Note: the PDK is modified. The flow below ran on ASAP7 with modified .lib files, in which the cells' delays, pin capacitances and power were randomly rescaled. The results are therefore not those of the original ASAP7. The other PDK files (.lef, .gds, wire RC) are unchanged.

**src/rtl/latch_reader_pkg.sv**
```systemverilog
// Shared types and defaults for the latch read side: FSM state encoding and default word width.
// The enum values are fixed so the state register is readable in waveforms and netlists.
package latch_reader_pkg;

    localparam int DEFAULT_WIDTH = 8;

    typedef enum logic [1:0] {
        ST_IDLE   = 2'd0,
        ST_SETTLE = 2'd1,
        ST_HOLD   = 2'd2
    } state_t;

endpackage

```
**src/rtl/bit_sync.sv**
```systemverilog
// Single-bit synchronizer: a chain of STAGES flops that brings an asynchronous level into clk.
// Every stage resets to 0, so a level that is high at reset release appears as a rising edge.
module bit_sync #(
    parameter int STAGES = 2
) (
    input  logic clk,
    input  logic rst_n,
    input  logic d,
    output logic q
);

    logic [STAGES-1:0] chain_reg;

    generate
        for (genvar gi = 0; gi < STAGES; gi++) begin : g_stage
            if (gi == 0) begin : g_first
                always_ff @(posedge clk or negedge rst_n) begin
                    if (!rst_n) begin
                        chain_reg[gi] <= 1'b0;
                    end else begin
                        chain_reg[gi] <= d;
                    end
                end
            end else begin : g_rest
                always_ff @(posedge clk or negedge rst_n) begin
                    if (!rst_n) begin
                        chain_reg[gi] <= 1'b0;
                    end else begin
                        chain_reg[gi] <= chain_reg[gi-1];
                    end
                end
            end
        end
    endgenerate

    assign q = chain_reg[STAGES-1];

endmodule

```
**src/rtl/latch_reader.sv**
```systemverilog
// Clocked read side of a D-latch bank: waits for the latch to close and its word to settle,
// then captures that word once and offers it downstream on a valid/ready handshake.
module latch_reader
    import latch_reader_pkg::*;
#(
    parameter int WIDTH         = DEFAULT_WIDTH,
    parameter int SYNC_STAGES   = 2,
    parameter int SETTLE_CYCLES = 2
) (
    input  logic             clk,
    input  logic             rst_n,
    input  logic             En,
    input  logic [WIDTH-1:0] Q_in,
    input  logic             ready,
    input  logic             ovr_clr,
    output logic [WIDTH-1:0] data_out,
    output logic             valid,
    output logic             busy,
    output logic             overrun
);

    localparam int                CNT_W    = $clog2(SETTLE_CYCLES + 1);
    localparam logic [CNT_W-1:0] CNT_LAST = CNT_W'(SETTLE_CYCLES - 1);

    logic             en_s;
    logic             en_prev_reg;
    logic [WIDTH-1:0] q_prev_reg;
    state_t           state_reg;
    logic [CNT_W-1:0] cnt_reg;
    logic [WIDTH-1:0] data_reg;
    logic             valid_reg;
    logic             busy_reg;
    logic             overrun_reg;

    logic close_evt;
    logic open_lvl;
    logic stable;

    bit_sync #(
        .STAGES(SYNC_STAGES)
    ) u_en_sync (
        .clk  (clk),
        .rst_n(rst_n),
        .d    (En),
        .q    (en_s)
    );

    // Multi-bit Q_in is never synchronized per bit; it is only trusted after it has
    // compared equal to its own previous sample for SETTLE_CYCLES consecutive cycles.
    assign close_evt = en_prev_reg & ~en_s;
    assign open_lvl  = en_s;
    assign stable    = (Q_in == q_prev_reg);

    always_ff @(posedge clk or negedge rst_n) begin
        if (!rst_n) begin
            en_prev_reg <= 1'b0;
            q_prev_reg  <= '0;
        end else begin
            en_prev_reg <= en_s;
            q_prev_reg  <= Q_in;
        end
    end

    always_ff @(posedge clk or negedge rst_n) begin
        if (!rst_n) begin
            state_reg   <= ST_IDLE;
            cnt_reg     <= '0;
            data_reg    <= '0;
            valid_reg   <= 1'b0;
            busy_reg    <= 1'b0;
            overrun_reg <= 1'b0;
        end else begin
            // A same-cycle overrun set below overrides this clear.
            if (ovr_clr) begin
                overrun_reg <= 1'b0;
            end

            case (state_reg)
                ST_IDLE: begin
                    if (close_evt) begin
                        state_reg <= ST_SETTLE;
                        cnt_reg   <= '0;
                        busy_reg  <= 1'b1;
                    end
                end

                ST_SETTLE: begin
                    if (open_lvl) begin
                        state_reg <= ST_IDLE;
                        cnt_reg   <= '0;
                        busy_reg  <= 1'b0;
                    end else if (!stable) begin
                        cnt_reg <= '0;
                    end else if (cnt_reg == CNT_LAST) begin
                        data_reg  <= Q_in;
                        valid_reg <= 1'b1;
                        state_reg <= ST_HOLD;
                        cnt_reg   <= '0;
                    end else if (cnt_reg < CNT_LAST) begin
                        cnt_reg <= cnt_reg + CNT_W'(1);
                    end
                end

                ST_HOLD: begin
                    if (valid_reg && ready) begin
                        valid_reg <= 1'b0;
                        cnt_reg   <= '0;
                        if (close_evt) begin
                            state_reg <= ST_SETTLE;
                        end else begin
                            state_reg <= ST_IDLE;
                            busy_reg  <= 1'b0;
                        end
                    end else if (close_evt) begin
                        // Latch closed on a new word we have no room for; keep the old one.
                        overrun_reg <= 1'b1;
                    end
                end

                default: begin
                    state_reg <= ST_IDLE;
                    cnt_reg   <= '0;
                    valid_reg <= 1'b0;
                    busy_reg  <= 1'b0;
                end
            endcase
        end
    end

    assign data_out = data_reg;
    assign valid    = valid_reg;
    assign busy     = busy_reg;
    assign overrun  = overrun_reg;

endmodule

```
**config.mk**
```make
export PLATFORM = asap7
export DESIGN_NAME = latch_reader
export DESIGN_NICKNAME = d
export VERILOG_FILES = /design/src/rtl/latch_reader_pkg.sv /design/src/rtl/bit_sync.sv /design/src/rtl/latch_reader.sv
export SDC_FILE = /design/constraint.sdc
export NUM_CORES = 1
export LEC_CHECK = 0
export BUFFER_PORTS_ARGS = -buffer_cell BUFx2_ASAP7_75t_R
export CORE_MARGIN = 1
export CORE_UTILIZATION = 50
export CORNER = TC
export DETAILED_ROUTE_END_ITERATION = 8
export PLACE_DENSITY = 0.76
export SLEW_MARGIN = 10
export SYNTH_ARGS = -nofsm -noshare
export SYNTH_HDL_FRONTEND = slang
export SYNTH_SLANG_ARGS = --single-unit
export TC_NLDM_LIB_FILES = /design/modified/asap7sc7p5t_AO_RVT_TT_nldm_211120.lib /design/modified/asap7sc7p5t_INVBUF_RVT_TT_nldm_220122.lib /design/modified/asap7sc7p5t_OA_RVT_TT_nldm_211120.lib /design/modified/asap7sc7p5t_SIMPLE_RVT_TT_nldm_211120.lib /design/modified/asap7sc7p5t_SEQ_RVT_TT_nldm_220123.lib
export TNS_END_PERCENT = 1
```
**constraint.sdc**
```tcl
# times in ps, capacitances in fF
create_clock -name clk -period 340 [get_ports clk]
set_input_delay 85 -clock clk [delete_from_list [all_inputs] [get_ports clk]]
set_output_delay 85 -clock clk [all_outputs]
set_load 5 [all_outputs]
```
**asap7_excerpts/config.mk**
```make
# Some lines of asap7/config.mk
# The design's config.mk overrides what is set with ?=.
export DONT_USE_CELLS          = *x1p*_ASAP7* *xp*_ASAP7*
export DONT_USE_CELLS          += SDF* ICG*
export IO_PLACER_H             ?= M4
export IO_PLACER_V             ?= M5
export MIN_ROUTING_LAYER       ?= M2
export MIN_CLK_ROUTING_LAYER   ?= M4
export MAX_ROUTING_LAYER       ?= M7
```
**asap7_excerpts/tech.lef**
```lef
# Some lines of asap7/lef/asap7_tech_1x_201209.lef
LAYER M2
  TYPE ROUTING ;
  DIRECTION HORIZONTAL ;
  WIDTH 0.018 ;
  PITCH 0.045 0.036 ;
END M2
LAYER M3
  TYPE ROUTING ;
  DIRECTION VERTICAL ;
  PITCH 0.036 ;
  WIDTH 0.018 ;
END M3
LAYER M4
  TYPE ROUTING ;
  DIRECTION HORIZONTAL ;
  PITCH 0.048 ;
  WIDTH 0.024 ;
END M4
LAYER M5
  TYPE ROUTING ;
  DIRECTION VERTICAL ;
  PITCH 0.048 ;
  WIDTH 0.024 ;
END M5
LAYER M6
  TYPE ROUTING ;
  DIRECTION HORIZONTAL ;
  PITCH 0.064 ;
  WIDTH 0.032 ;
END M6
LAYER M7
  TYPE ROUTING ;
  DIRECTION VERTICAL ;
  PITCH 0.064 ;
  WIDTH 0.032 ;
  TYPE ROUTING ;
  DIRECTION VERTICAL ;
END M7
# Some lines of asap7/lef/asap7sc7p5t_28_R_1x_220121a.lef
SITE asap7sc7p5t
  CLASS CORE ;
  SIZE 0.054 BY 0.270 ;
END asap7sc7p5t
```
**asap7_excerpts/setRC.tcl**
```tcl
# Some lines of asap7/setRC.tcl
# Resistance in kohm and capacitance in fF, per um of wire. Final timing uses extracted values instead.
set_layer_rc -layer M2 -resistance 4.62311E-02 -capacitance 1.84542E-01
set_layer_rc -layer M3 -resistance 3.63251E-02 -capacitance 1.53955E-01
set_layer_rc -layer M4 -resistance 2.03083E-02 -capacitance 1.89434E-01
set_layer_rc -layer M5 -resistance 1.93005E-02 -capacitance 1.71593E-01
set_layer_rc -layer M6 -resistance 1.18619E-02 -capacitance 1.76146E-01
set_layer_rc -layer M7 -resistance 1.25311E-02 -capacitance 1.47030E-01
set_wire_rc -signal -resistance 3.23151E-02 -capacitance 1.73323E-01
set_wire_rc -clock -resistance 5.13971E-02 -capacitance 1.44549E-01
```
**asap7_excerpts/modified/cells.lib**
```liberty
/* modified .lib (not the original values) */
/* An excerpt, not the whole library; the values are the modified ones that the flow read. Cells:
   for some kinds of gate, the type with the most instances after synthesis. It also covers part of
   the worst setup path after layout. Delay tables are given for some arcs of that path, cut to the
   rows and columns near its slews and loads. Where several tables fit an arc's edges, the slowest
   sets its delay; tables that set no delay on this path are left out. Further tables are examples,
   with their first few index points only. Units and nominal conditions, the same in each file, are
   given once. Everything else is left out. */
/* /design/modified/asap7sc7p5t_AO_RVT_TT_nldm_211120.lib (modified) */
library (asap7sc7p5t_AO_RVT_TT_nldm_211120) {
  delay_model : table_lookup;
  capacitive_load_unit (1,ff);
  leakage_power_unit : "1pW";
  time_unit : "1ps";
  voltage_unit : "1V";
  nom_voltage : 0.7;
  lu_table_template (delay_template_7x7_x1) {
    variable_1 : input_net_transition;
    variable_2 : total_output_net_capacitance;
  }
  cell (AO21x2_ASAP7_75t_R) {
    area : 0.10206;
    leakage_power () {
      value : 98.6294;
    }
    pin (Y) {
      direction : output;
      function : "(A1 * A2) + (B)";
      timing () {
        related_pin : "A2";
        timing_sense : positive_unate;
        timing_type : combinational;
        cell_fall (delay_template_7x7_x1) {
          index_1 ("40, 80");
          index_2 ("1.44, 2.88");
          values ( \
            "49.9081, 54.9751", \
            "62.6191, 68.0451" \
          );
        }
      }
    }
    pin (A1) {
      direction : input;
      capacitance : 0.645353;
      rise_capacitance : 0.645353;
      fall_capacitance : 0.636569;
    }
    pin (A2) {
      direction : input;
      capacitance : 0.663288;
      rise_capacitance : 0.663288;
      fall_capacitance : 0.662822;
    }
    pin (B) {
      direction : input;
      capacitance : 0.664037;
      rise_capacitance : 0.655639;
      fall_capacitance : 0.664037;
    }
  }
}
/* /design/modified/asap7sc7p5t_INVBUF_RVT_TT_nldm_220122.lib (modified) */
library (asap7sc7p5t_INVBUF_RVT_TT_nldm_211120) {
  lu_table_template (delay_template_7x7_x1) {
    variable_1 : input_net_transition;
    variable_2 : total_output_net_capacitance;
  }
  cell (BUFx6f_ASAP7_75t_R) {
    area : 0.1458;
    leakage_power () {
      value : 298.769;
    }
    pin (Y) {
      direction : output;
      function : "A";
      timing () {
        related_pin : "A";
        timing_sense : positive_unate;
        timing_type : combinational;
        cell_rise (delay_template_7x7_x1) {
          index_1 ("5, 10, 20");
          index_2 ("2.88, 5.76");
          values ( \
            "22.474, 26.1789", \
            "25.1224, 28.8197", \
            "30.18, 33.8623" \
          );
        }
      }
    }
    pin (A) {
      direction : input;
      capacitance : 1.41939;
      rise_capacitance : 1.41799;
      fall_capacitance : 1.41939;
    }
  }
  cell (INVx1_ASAP7_75t_R) {
    area : 0.04374;
    leakage_power () {
      value : 31.7185;
    }
    pin (Y) {
      direction : output;
      function : "!A";
      timing () {
        related_pin : "A";
        timing_sense : negative_unate;
        timing_type : combinational;
        cell_rise (delay_template_7x7_x1) {
          index_1 ("5, 10, 20");
          index_2 ("0.72, 1.44");
          values ( \
            "6.21643, 8.85712", \
            "7.82942, 10.4543", \
            "10.4339, 13.7417" \
          );
        }
      }
    }
    pin (A) {
      direction : input;
      capacitance : 0.570334;
      rise_capacitance : 0.570334;
      fall_capacitance : 0.570075;
    }
  }
}
/* /design/modified/asap7sc7p5t_OA_RVT_TT_nldm_211120.lib (modified) */
library (asap7sc7p5t_OA_RVT_TT_nldm_211120) {
  lu_table_template (delay_template_7x7_x1) {
    variable_1 : input_net_transition;
    variable_2 : total_output_net_capacitance;
  }
  cell (OA211x2_ASAP7_75t_R) {
    area : 0.11664;
    leakage_power () {
      value : 82.3919;
    }
    pin (Y) {
      direction : output;
      function : "(A1 * B * C) + (A2 * B * C)";
      timing () {
        related_pin : "A1";
        timing_sense : positive_unate;
        timing_type : combinational;
        cell_rise (delay_template_7x7_x1) {
          index_1 ("5, 10");
          index_2 ("1.44, 2.88, 5.76");
          values ( \
            "43.5022, 50.4253, 61.9842", \
            "45.8321, 52.764, 64.3092" \
          );
        }
      }
    }
    pin (A1) {
      direction : input;
      capacitance : 0.434402;
      rise_capacitance : 0.429979;
      fall_capacitance : 0.434402;
    }
    pin (A2) {
      direction : input;
      capacitance : 0.460048;
      rise_capacitance : 0.459819;
      fall_capacitance : 0.460048;
    }
    pin (B) {
      direction : input;
      capacitance : 0.350493;
      rise_capacitance : 0.350493;
      fall_capacitance : 0.344919;
    }
    pin (C) {
      direction : input;
      capacitance : 0.359964;
      rise_capacitance : 0.359964;
      fall_capacitance : 0.352312;
    }
  }
}
/* /design/modified/asap7sc7p5t_SIMPLE_RVT_TT_nldm_211120.lib (modified) */
library (asap7sc7p5t_SIMPLE_RVT_TT_nldm_211120) {
  lu_table_template (delay_template_7x7_x1) {
    variable_1 : input_net_transition;
    variable_2 : total_output_net_capacitance;
  }
  power_lut_template (power_template_7x7_x1) {
    variable_1 : input_transition_time;
    variable_2 : total_output_net_capacitance;
  }
  cell (AND5x1_ASAP7_75t_R) {
    area : 0.11664;
    leakage_power () {
      value : 29.6133;
    }
    pin (Y) {
      direction : output;
      function : "(A * B * C * D * E)";
      timing () {
        related_pin : "A";
        timing_sense : positive_unate;
        timing_type : combinational;
        cell_rise (delay_template_7x7_x1) {
          index_1 ("5, 10");
          index_2 ("5.76, 11.52, 23.04");
          values ( \
            "78.1909, 111.607, 176.456", \
            "79.7669, 113.163, 178.069" \
          );
        }
      }
      internal_power () {
        related_pin : "E";
        rise_power (power_template_7x7_x1) {
          index_1 ("5, 10");
          index_2 ("5.76, 11.52, 23.04");
          values ( \
            "0.114483, 0.117247, 0.118713", \
            "0.112765, 0.115549, 0.117147" \
          );
        }
      }
    }
    pin (A) {
      direction : input;
      capacitance : 0.582463;
      rise_capacitance : 0.580304;
      fall_capacitance : 0.582463;
    }
    pin (B) {
      direction : input;
      capacitance : 0.528458;
      rise_capacitance : 0.528458;
      fall_capacitance : 0.516387;
    }
    pin (C) {
      direction : input;
      capacitance : 0.527409;
      rise_capacitance : 0.527409;
      fall_capacitance : 0.514021;
    }
    pin (D) {
      direction : input;
      capacitance : 0.529035;
      rise_capacitance : 0.529035;
      fall_capacitance : 0.514452;
    }
    pin (E) {
      direction : input;
      capacitance : 0.570677;
      rise_capacitance : 0.570677;
      fall_capacitance : 0.55496;
    }
  }
  cell (NAND2x1_ASAP7_75t_R) {
    area : 0.08748;
    leakage_power () {
      value : 72.076;
    }
    pin (Y) {
      direction : output;
      function : "(!A) + (!B)";
      timing () {
        related_pin : "A";
        timing_sense : negative_unate;
        timing_type : combinational;
        cell_rise (delay_template_7x7_x1) {
          index_1 ("5, 10");
          index_2 ("0.72, 1.44");
          values ( \
            "17.1222, 22.0131", \
            "19.9526, 25.0041" \
          );
        }
      }
    }
    pin (A) {
      direction : input;
      capacitance : 0.950576;
      rise_capacitance : 0.950576;
      fall_capacitance : 0.915812;
    }
    pin (B) {
      direction : input;
      capacitance : 0.950718;
      rise_capacitance : 0.949289;
      fall_capacitance : 0.950718;
    }
  }
  cell (NOR2x1_ASAP7_75t_R) {
    area : 0.08748;
    leakage_power () {
      value : 39.3901;
    }
    pin (Y) {
      direction : output;
      function : "(!A * !B)";
      timing () {
        related_pin : "A";
        timing_sense : negative_unate;
        timing_type : combinational;
        cell_rise (delay_template_7x7_x1) {
          index_1 ("5, 10");
          index_2 ("0.72, 1.44, 2.88");
          values ( \
            "13.8642, 18.0554, 26.312", \
            "16.1104, 20.3346, 28.6341" \
          );
        }
      }
    }
    pin (A) {
      direction : input;
      capacitance : 0.991346;
      rise_capacitance : 0.954106;
      fall_capacitance : 0.991346;
    }
    pin (B) {
      direction : input;
      capacitance : 1.00701;
      rise_capacitance : 1.00701;
      fall_capacitance : 1.00456;
    }
  }
  cell (OR3x1_ASAP7_75t_R) {
    area : 0.08748;
    leakage_power () {
      value : 77.0535;
    }
    pin (Y) {
      direction : output;
      function : "(A) + (B) + (C)";
    }
    pin (A) {
      direction : input;
      capacitance : 0.556018;
      rise_capacitance : 0.556018;
      fall_capacitance : 0.554047;
    }
    pin (B) {
      direction : input;
      capacitance : 0.519878;
      rise_capacitance : 0.509238;
      fall_capacitance : 0.519878;
    }
    pin (C) {
      direction : input;
      capacitance : 0.520147;
      rise_capacitance : 0.508515;
      fall_capacitance : 0.520147;
    }
  }
  cell (OR4x1_ASAP7_75t_R) {
    area : 0.10206;
    pin (Y) {
      direction : output;
      function : "(A) + (B) + (C) + (D)";
      timing () {
        related_pin : "D";
        timing_sense : positive_unate;
        timing_type : combinational;
        cell_fall (delay_template_7x7_x1) {
          index_1 ("10, 20, 40");
          index_2 ("0.72, 1.44");
          values ( \
            "56.1501, 62.1968", \
            "58.928, 65.0059", \
            "64.0122, 70.0723" \
          );
        }
      }
    }
    pin (A) {
      direction : input;
      capacitance : 0.560404;
      rise_capacitance : 0.560404;
      fall_capacitance : 0.556948;
    }
    pin (B) {
      direction : input;
      capacitance : 0.518744;
      rise_capacitance : 0.50861;
      fall_capacitance : 0.518744;
    }
    pin (C) {
      direction : input;
      capacitance : 0.51491;
      rise_capacitance : 0.504807;
      fall_capacitance : 0.51491;
    }
    pin (D) {
      direction : input;
      capacitance : 0.533198;
      rise_capacitance : 0.521504;
      fall_capacitance : 0.533198;
    }
  }
  cell (OR5x2_ASAP7_75t_R) {
    area : 0.13122;
    pin (Y) {
      direction : output;
      function : "(A) + (B) + (C) + (D) + (E)";
      timing () {
        related_pin : "A";
        timing_sense : positive_unate;
        timing_type : combinational;
        cell_fall (delay_template_7x7_x1) {
          index_1 ("10, 20, 40");
          index_2 ("5.76, 11.52");
          values ( \
            "91.49, 110.903", \
            "94.4647, 113.781", \
            "101.774, 121.039" \
          );
        }
      }
    }
    pin (A) {
      direction : input;
      capacitance : 0.486079;
      rise_capacitance : 0.486079;
      fall_capacitance : 0.484063;
    }
    pin (B) {
      direction : input;
      capacitance : 0.441309;
      rise_capacitance : 0.430418;
      fall_capacitance : 0.441309;
    }
    pin (C) {
      direction : input;
      capacitance : 0.439576;
      rise_capacitance : 0.428492;
      fall_capacitance : 0.439576;
    }
    pin (D) {
      direction : input;
      capacitance : 0.441003;
      rise_capacitance : 0.429165;
      fall_capacitance : 0.441003;
    }
    pin (E) {
      direction : input;
      capacitance : 0.475821;
      rise_capacitance : 0.463141;
      fall_capacitance : 0.475821;
    }
  }
  cell (TIEHIx1_ASAP7_75t_R) {
    area : 0.04374;
    leakage_power () {
      value : 0.57871;
    }
    pin (H) {
      direction : output;
      function : "1";
    }
  }
  cell (XNOR2x1_ASAP7_75t_R) {
    area : 0.17496;
    pin (Y) {
      direction : output;
      function : "(A * B) + (!A * !B)";
      timing () {
        related_pin : "A";
        timing_sense : positive_unate;
        timing_type : combinational;
        when : "B";
        cell_fall (delay_template_7x7_x1) {
          index_1 ("20, 40, 80");
          index_2 ("0.72, 1.44, 2.88");
          values ( \
            "22.2106, 24.4494, 28.569", \
            "27.422, 29.6523, 33.8661", \
            "34.6058, 37.05, 41.4276" \
          );
        }
      }
    }
    pin (A) {
      direction : input;
      capacitance : 1.74749;
      rise_capacitance : 1.70931;
      fall_capacitance : 1.74749;
    }
    pin (B) {
      direction : input;
      capacitance : 1.7438;
      rise_capacitance : 1.73126;
      fall_capacitance : 1.7438;
    }
  }
  cell (XOR2x2_ASAP7_75t_R) {
    area : 0.16038;
    leakage_power () {
      value : 105.29;
    }
    pin (Y) {
      direction : output;
      function : "(A * !B) + (!A * B)";
      internal_power () {
        related_pin : "B";
        when : "!A";
        rise_power (power_template_7x7_x1) {
          index_1 ("5, 10");
          index_2 ("1.44, 2.88");
          values ( \
            "0.225787, 0.232848", \
            "0.222592, 0.230043" \
          );
        }
      }
    }
    pin (A) {
      direction : input;
      capacitance : 1.05896;
      rise_capacitance : 0.965019;
      fall_capacitance : 1.05896;
    }
    pin (B) {
      direction : input;
      capacitance : 1.11784;
      rise_capacitance : 1.11784;
      fall_capacitance : 1.10899;
    }
  }
}
/* /design/modified/asap7sc7p5t_SEQ_RVT_TT_nldm_220123.lib (modified) */
library (asap7sc7p5t_SEQ_RVT_TT_nldm_220123) {
  lu_table_template (delay_template_7x7) {
    variable_1 : input_net_transition;
    variable_2 : total_output_net_capacitance;
  }
  power_lut_template (passive_power_template_7x1) {
    variable_1 : input_transition_time;
  }
  cell (DFFASRHQNx1_ASAP7_75t_R) {
    area : 0.37908;
    leakage_power () {
      value : 178.904;
    }
    pin (QN) {
      direction : output;
      function : "IQN";
      timing () {
        related_pin : "CLK";
        timing_sense : non_unate;
        timing_type : rising_edge;
        cell_fall (delay_template_7x7) {
          index_1 ("40, 80");
          index_2 ("1.44, 2.88, 5.76");
          values ( \
            "84.0359, 95.1282, 111.519", \
            "94.0621, 105.158, 121.553" \
          );
        }
      }
    }
    pin (CLK) {
      direction : input;
      capacitance : 0.41198;
      rise_capacitance : 0.41198;
      fall_capacitance : 0.410375;
      internal_power () {
        when : "(!D * !RESETN * !SETN * !QN)";
        rise_power (passive_power_template_7x1) {
          index_1 ("5, 10, 20");
          values ( \
            "0.307066, 0.303724, 0.298112" \
          );
        }
      }
    }
    pin (D) {
      direction : input;
      capacitance : 0.499894;
      rise_capacitance : 0.499894;
      fall_capacitance : 0.497292;
    }
    pin (RESETN) {
      direction : input;
      capacitance : 0.658413;
      rise_capacitance : 0.658413;
      fall_capacitance : 0.656218;
    }
    pin (SETN) {
      direction : input;
      capacitance : 0.960711;
      rise_capacitance : 0.958744;
      fall_capacitance : 0.960711;
    }
    ff (IQN,IQNN) {
      clear : "!SETN";
      clocked_on : "CLK";
      next_state : "!D";
      preset : "!RESETN";
    }
  }
}
```
Results with the modified .lib:
# Word-level counts from Yosys, hierarchy flattened
# Cells that the tools add are included.
dict set report op_classes {
  add_sub_neg 1
  magnitude_cmp 1
  eq_ne 14
  n_mux 28
  n_bitwise 3
  n_reduce_logical 7
}
# operator n
set op_table {}
lappend op_table {{2-to-1 mux 2 bit} 11}
lappend op_table {{2-to-1 mux 1 bit} 13}
lappend op_table {{!= test 2 bit, second input constant} 6}
lappend op_table {{one-hot mux 2 bit (3 select lines)} 2}
lappend op_table {{AND reduction 4 bit} 3}
lappend op_table {{equality test 8 bit} 1}
lappend op_table {{!= test 3 x 2 -> 1 bit, second input constant} 2}
lappend op_table {{one-hot mux 1 bit (3 select lines)} 2}
lappend op_table {{!= test 5 x 4 -> 1 bit, second input constant} 1}
lappend op_table {{AND reduction 5 bit} 1}
lappend op_table {{equality test 2 x 1 -> 1 bit, second input constant} 2}
lappend op_table {{AND reduction 3 bit} 1}
lappend op_table {{adder 2 x 1 -> 2 bit, second input constant} 1}
lappend op_table {{equality test 2 bit, second input constant} 1}
lappend op_table {{zero test 2 bit} 1}
lappend op_table {{< comparator 2 x 1 -> 1 bit, second input constant} 1}
lappend op_table {{!= test 2 x 1 -> 1 bit, second input constant} 1}
lappend op_table {{NOT 1 bit} 2}
lappend op_table {{AND 1 bit} 1}
lappend op_table {{logical AND 1 bit} 1}
dict set report word_totals {
  output_inout_bits 11
  reg_bits 26
  inputBits 13
  word_cells 64
}

# Logic depth before layout (Yosys ltp)
dict set report depth {
  depth_word 6
  depth_mapped 5
  ltp_nobuf 4
}

# Cells and area by module
# Synthesis repeated with hierarchy kept, for this count alone.
dict set report unflattened {
  hier_cells 120
  area_unflattened_um2 18.575
}
# mod area_per_inst_um2 cells_each n_inst seq_area_each_um2
set by_module_without_submodules {}
lappend by_module_without_submodules {latch_reader 17.656 115 1 9.098}
lappend by_module_without_submodules {bit_sync 0.919 5 1 0.758}

# Worst setup path before layout
# No wires, ideal clock.
dict set report synth_timing {
  path_kind {input port to flip-flop}
  startpoint {input port Q_in[1]}
  endpoint {register data_reg[0], in the netlist data_out[0]}
  path_slack_ps 6.9
  required_time_ps 313.2
  setup_time_ps 26.8
  arrival_ps 306.4
  cell_stages 5
  path_buffers 1
  path_cell_list {XOR2x2 > AND4x1 > BUFx3 > AND5x1 > AO21x2}
}
dict set report synth_via {
  elab_chain_cells 2
}
# element line_no
set synth_lines {}
lappend synth_lines {{from (decl)} latch_reader.sv:13} ;# input logic [WIDTH-1:0] Q_in,
lappend synth_lines {{equality test 8 bit} latch_reader.sv:52} ;# assign stable = (Q_in == q_prev_reg);
lappend synth_lines {{AND reduction 4 bit (no line)} --}
lappend synth_lines {{to (signal assigned)} latch_reader.sv:95} ;# data_reg <= Q_in;
lappend synth_lines {{to (decl)} latch_reader.sv:30} ;# logic [WIDTH-1:0] data_reg;
# Every way passes these cells.
# A chain may end at the register's enable or synchronous reset.

# Worst setup path after layout
dict set report layout_timing {
  startpoint {register q_prev_reg[2]}
  endpoint {register data_reg[7], in the netlist data_out[7]}
}
dict set report layout_via {
  elab_chain_cells 2
}
# element line_no
set layout_lines {}
lappend layout_lines {{from (decl)} latch_reader.sv:27} ;# logic [WIDTH-1:0] q_prev_reg;
lappend layout_lines {{from (signal assigned)} latch_reader.sv:60} ;# q_prev_reg <= Q_in;
lappend layout_lines {{equality test 8 bit} latch_reader.sv:52}
lappend layout_lines {{AND reduction 4 bit (no line)} --}
# Every way passes these cells.

# Cells and area after synthesis, for the excerpt's cell types
# cell_type n total_area_um2
set synth_cells_by_type {}
lappend synth_cells_by_type {DFFASRHQNx1 26 9.856}
lappend synth_cells_by_type {INVx1 21 0.919}
lappend synth_cells_by_type {XOR2x2 8 1.283}
lappend synth_cells_by_type {AND5x1 8 0.933}
lappend synth_cells_by_type {AO21x2 5 0.510}
lappend synth_cells_by_type {OR3x1 4 0.350}
lappend synth_cells_by_type {XNOR2x1 3 0.525}
lappend synth_cells_by_type {NAND2x1 3 0.262}
lappend synth_cells_by_type {BUFx6f 2 0.292}
lappend synth_cells_by_type {OA211x2 2 0.233}
lappend synth_cells_by_type {OR4x1 1 0.102}
lappend synth_cells_by_type {NOR2x1 1 0.087}
lappend synth_cells_by_type {TIEHIx1 1 0.044}
lappend synth_cells_by_type {{types not in the excerpt (15)} 32 3.426}
lappend synth_cells_by_type {total 117 18.823}

# Cell delays on the worst setup path of the routed design
# Loads are pin plus wire capacitance. Wire resistance can move a delay away from a plain table lookup.
dict set report layout_launch {
  path_kind {flip-flop to flip-flop}
  launch_clk_at_ps 78.1
}
# cell_type pins edges wire_delay_in_ps input_slew_ps fanout load_fF cell_delay_ps out_arrival_ps
set layout_path_arcs {}
lappend layout_path_arcs {DFFASRHQNx1 CLK->QN rise->fall 0.0 59.1 2 3.18 101.6 179.6}
lappend layout_path_arcs {XNOR2x1 A->Y fall->fall 0.2 49.6 1 0.71 29.1 208.9}
lappend layout_path_arcs {OR4x1 D->Y fall->fall 0.1 14.4 1 0.72 57.3 266.3}
lappend layout_path_arcs {OR5x2 A->Y fall->fall 0.0 20.5 8 7.58 100.4 366.8}
lappend layout_path_arcs {AO21x2 A2->Y fall->fall 0.4 65.1 1 0.63 54.9 422.1}
dict set report layout_capture {
  arrival_ps 422.1
  required_time_ps 417.8
  path_slack_ps -4.3
}

Results with the modified .lib:
==> run metrics <==
outcome finished, violations left; violated checks negative setup slack; critical path, cell by cell XNOR2x1 > OR4x1 > OR5x2 > AO21x2; IO Port Bufs 23; final cell count without fillers 223; Clock transition at path regs 59 ps; final worst path period need 344 ps; RSZ-0062 raised after global routing true; Placed Instance Area 23.5 µm²; Slew Viols, Final 0; last weighted congestion value of the routability-driven placer 0.463; global-route wire length before repair 547 µm; height of the chip 8.14 µm; insertion delay of the later-clocked pin in the worst-skew pair 78 ps; number of fill cells 213; Startpoint Class register; cell at the root of the clock tree BUFx2; DR pass1 iterations 3; Overall Global Routing Usage 0.0648; wire length per cell after detailed routing 1.43 µm; Cell Area, Synth 18.8 µm²; maximum ir drop on the vdd rail 0.00204 V; Gate Count Post-Synth 117; TritonCTS clock tree done; proportion of synthesized chip area in sequential cells 0.524; number of design rule violations left after detail routing 0; First DRT Iteration DRCs 60; via density per instance 5.70; antenna diode instance count 0; top cells by count, synth 26 x DFFASRHQNx1, 21 x INVx1, 8 x AND5x1, 8 x XOR2x2, 6 x AND3x1; clock buffer count from CTS 3; vias in the first global route 1240; total number of clock tree sinks 26; dominant cell type by area after synthesis DFFASRHQNx1; delay of the slowest critical-path stage 102 ps; crit path capture type register; Yosys reg bits 26; cell with the largest stage delay on the worst path DFFASRHQNx1; final critical-path share of the clock period 1.01; Hold WC Path Type in2reg; number of setup violations in the final report 1; power density relative to cell area 7260 nW/µm²; cell class contributing the biggest share of worst-path delay simple AND/OR/NAND/NOR gates; asr flop ratio synth 1.00; required time at the worst-slack endpoint 418 ps; half-perimeter wire length after placement 256 µm; layout cell share with drive strength beyond 1 0.358; cells taking the most area after synthesis DFFASRHQNx1 52%, XOR2x2 6.8%, AND5x1 5.0%, INVx1 4.9%, AND3x1 2.8%; post-CTS repair timing setup buffer count 0; Mapped Avg Cell Area 0.161 µm²; final non-filler cell area 24.0 µm²; setup ws final -4.35 ps; number of vias in the routed layout 1271; total I/O pin count 24; post-route clock skew 6.95 ps; effective utilization at floorplan 0.519; floorplan die width 8.14 µm; wire length reported by the detailed router 320 µm; critical-path maximum fanout 8; summed negative setup slack over all endpoints -4.35 ps; layout net count 193; commonest register cell after synthesis DFFASRHQNx1; Post-Place Worst Slack -53.3 ps; top-area cell type share of the netlist area 0.524; total instance count after detailed placement 217; Pleak 9.84 nW; Layout Area Growth over Synthesis 27.6%; Yosys warnings 1; maximum number of pins on one net before global-route repair 27; WP buf/inv 0; antenna viol nets, final 0; Die Outline Area 66.2 µm²; WP data arrival 422 ps; buffers from clock root to sink, at most 2; Max Clock Freq 2900 MHz; most instantiated library cell after synthesis DFFASRHQNx1; core area 36.2 µm²; slew at the pin closest to its max-slew limit 149 ps; category of the critical setup timing path reg2reg; standard-cell rows 22; aggregate global routing overflow 0; H-tree lvl count 1; Hold Violations, Final 0; Relative slew margins 0.534; # Max-Cap Violations 0; Netlist cell types 28; sum of internal, switching and leakage power 0.174 mW
layout make-up:
class,instances,area [µm²],area share
well taps,44,1.28,0.0534
clock buffers,4,0.335,0.0140
repair buffers,35,2.71,0.113
inverters,23,1.08,0.0449
tie cells,26,1.14,0.0474
multi-input cells,65,7.61,0.317
flip-flops and latches,26,9.86,0.410
cell usage in the layout (no fill, tap or decap), drive strengths merged, types with 6 or more instances in the layout:
| cell | instances |
|---|---|
| DFFASRHQN | 26 |
| TIEHI | 26 |
| AO21 | 10 |
| XOR2 | 8 |
| AND3 | 6 |
| INV | 23 |
| AND5 | 8 |
| BUF | 39 |
| AND4 | 6 |
worst reg2reg max path: stages (launching register included):
cell and delay, ps:
DFFASRHQNx1 102, XNOR2x1 29, OR4x1 57, OR5x2 100, AO21x2 55
layer usage:
layer  track usage  vias to the layer above  wire [µm]
M1               -                      499          -
M2           0.146                      684        119
M3           0.126                       68        161
M4          0.0181                       20         25
M5          0.0282                        0         14
M6               0                        0          0
M7               0                        -          0
cell families after synthesis:
logic type             Yosys count  synth area share
XOR/XNOR                        12             0.105
AO/OA/AOI/OAI                   21             0.129
other                            1           0.00232
buffers and inverters           26            0.0775
flip-flops                      26             0.524
AND/OR/NAND/NOR                 31             0.163
path summary, 6_finish.rpt:
| check | start | endpoint | slack (ps) | cells after the start |
|---|---|---|---|---|
| max | q_prev_reg[2] | data_out[7] | -4 | 4 |
| min | Q_in[1] | q_prev_reg[1] | 7 | 1 |
| max reg2reg | q_prev_reg[2] | data_out[7] | -4 | 4 |
| min reg2reg | u_en_sync.chain_reg[0] | u_en_sync.q | 54 | 1 |
| max in group asynchronous | rst_n | q_prev_reg[4] | 283 | 1 |
| min in group asynchronous | rst_n | data_out[5] | 21 | 1 |
repair_timing:
action	4_1_cts	5_1_grt
endpoints found under the setup margin	13	13
pin swaps	0	1
hold endpoints to repair	1	0
hold buffers	1	0
gates cloned	0	1
resized for setup	3	0
per-stage QoR:
| step | hold slack [ps] | utilization |
|---|---|---|
| 4_1_cts | 5.63 | 0.660 |
| 3_3_place_gp | 55.3 | 0.647 |
| 3_5_place_dp | 57.1 | 0.647 |
| 5_1_grt | 0.641 | 0.663 |
| 2_1_floorplan | 54.3 | - |
| 6_report | 6.99 | 0.663 |
where the power goes:
group | switching (mW) | total, mW | leakage (nW) | internal [mW]
Clock | 0.0241 | 0.0358 | 0.261 | 0.0117
Combinational | 0.0299 | 0.0506 | 6.86 | 0.0207
Sequential | 0.00487 | 0.0881 | 2.72 | 0.0832
Note: power is estimated with default switching activity, not from simulation.
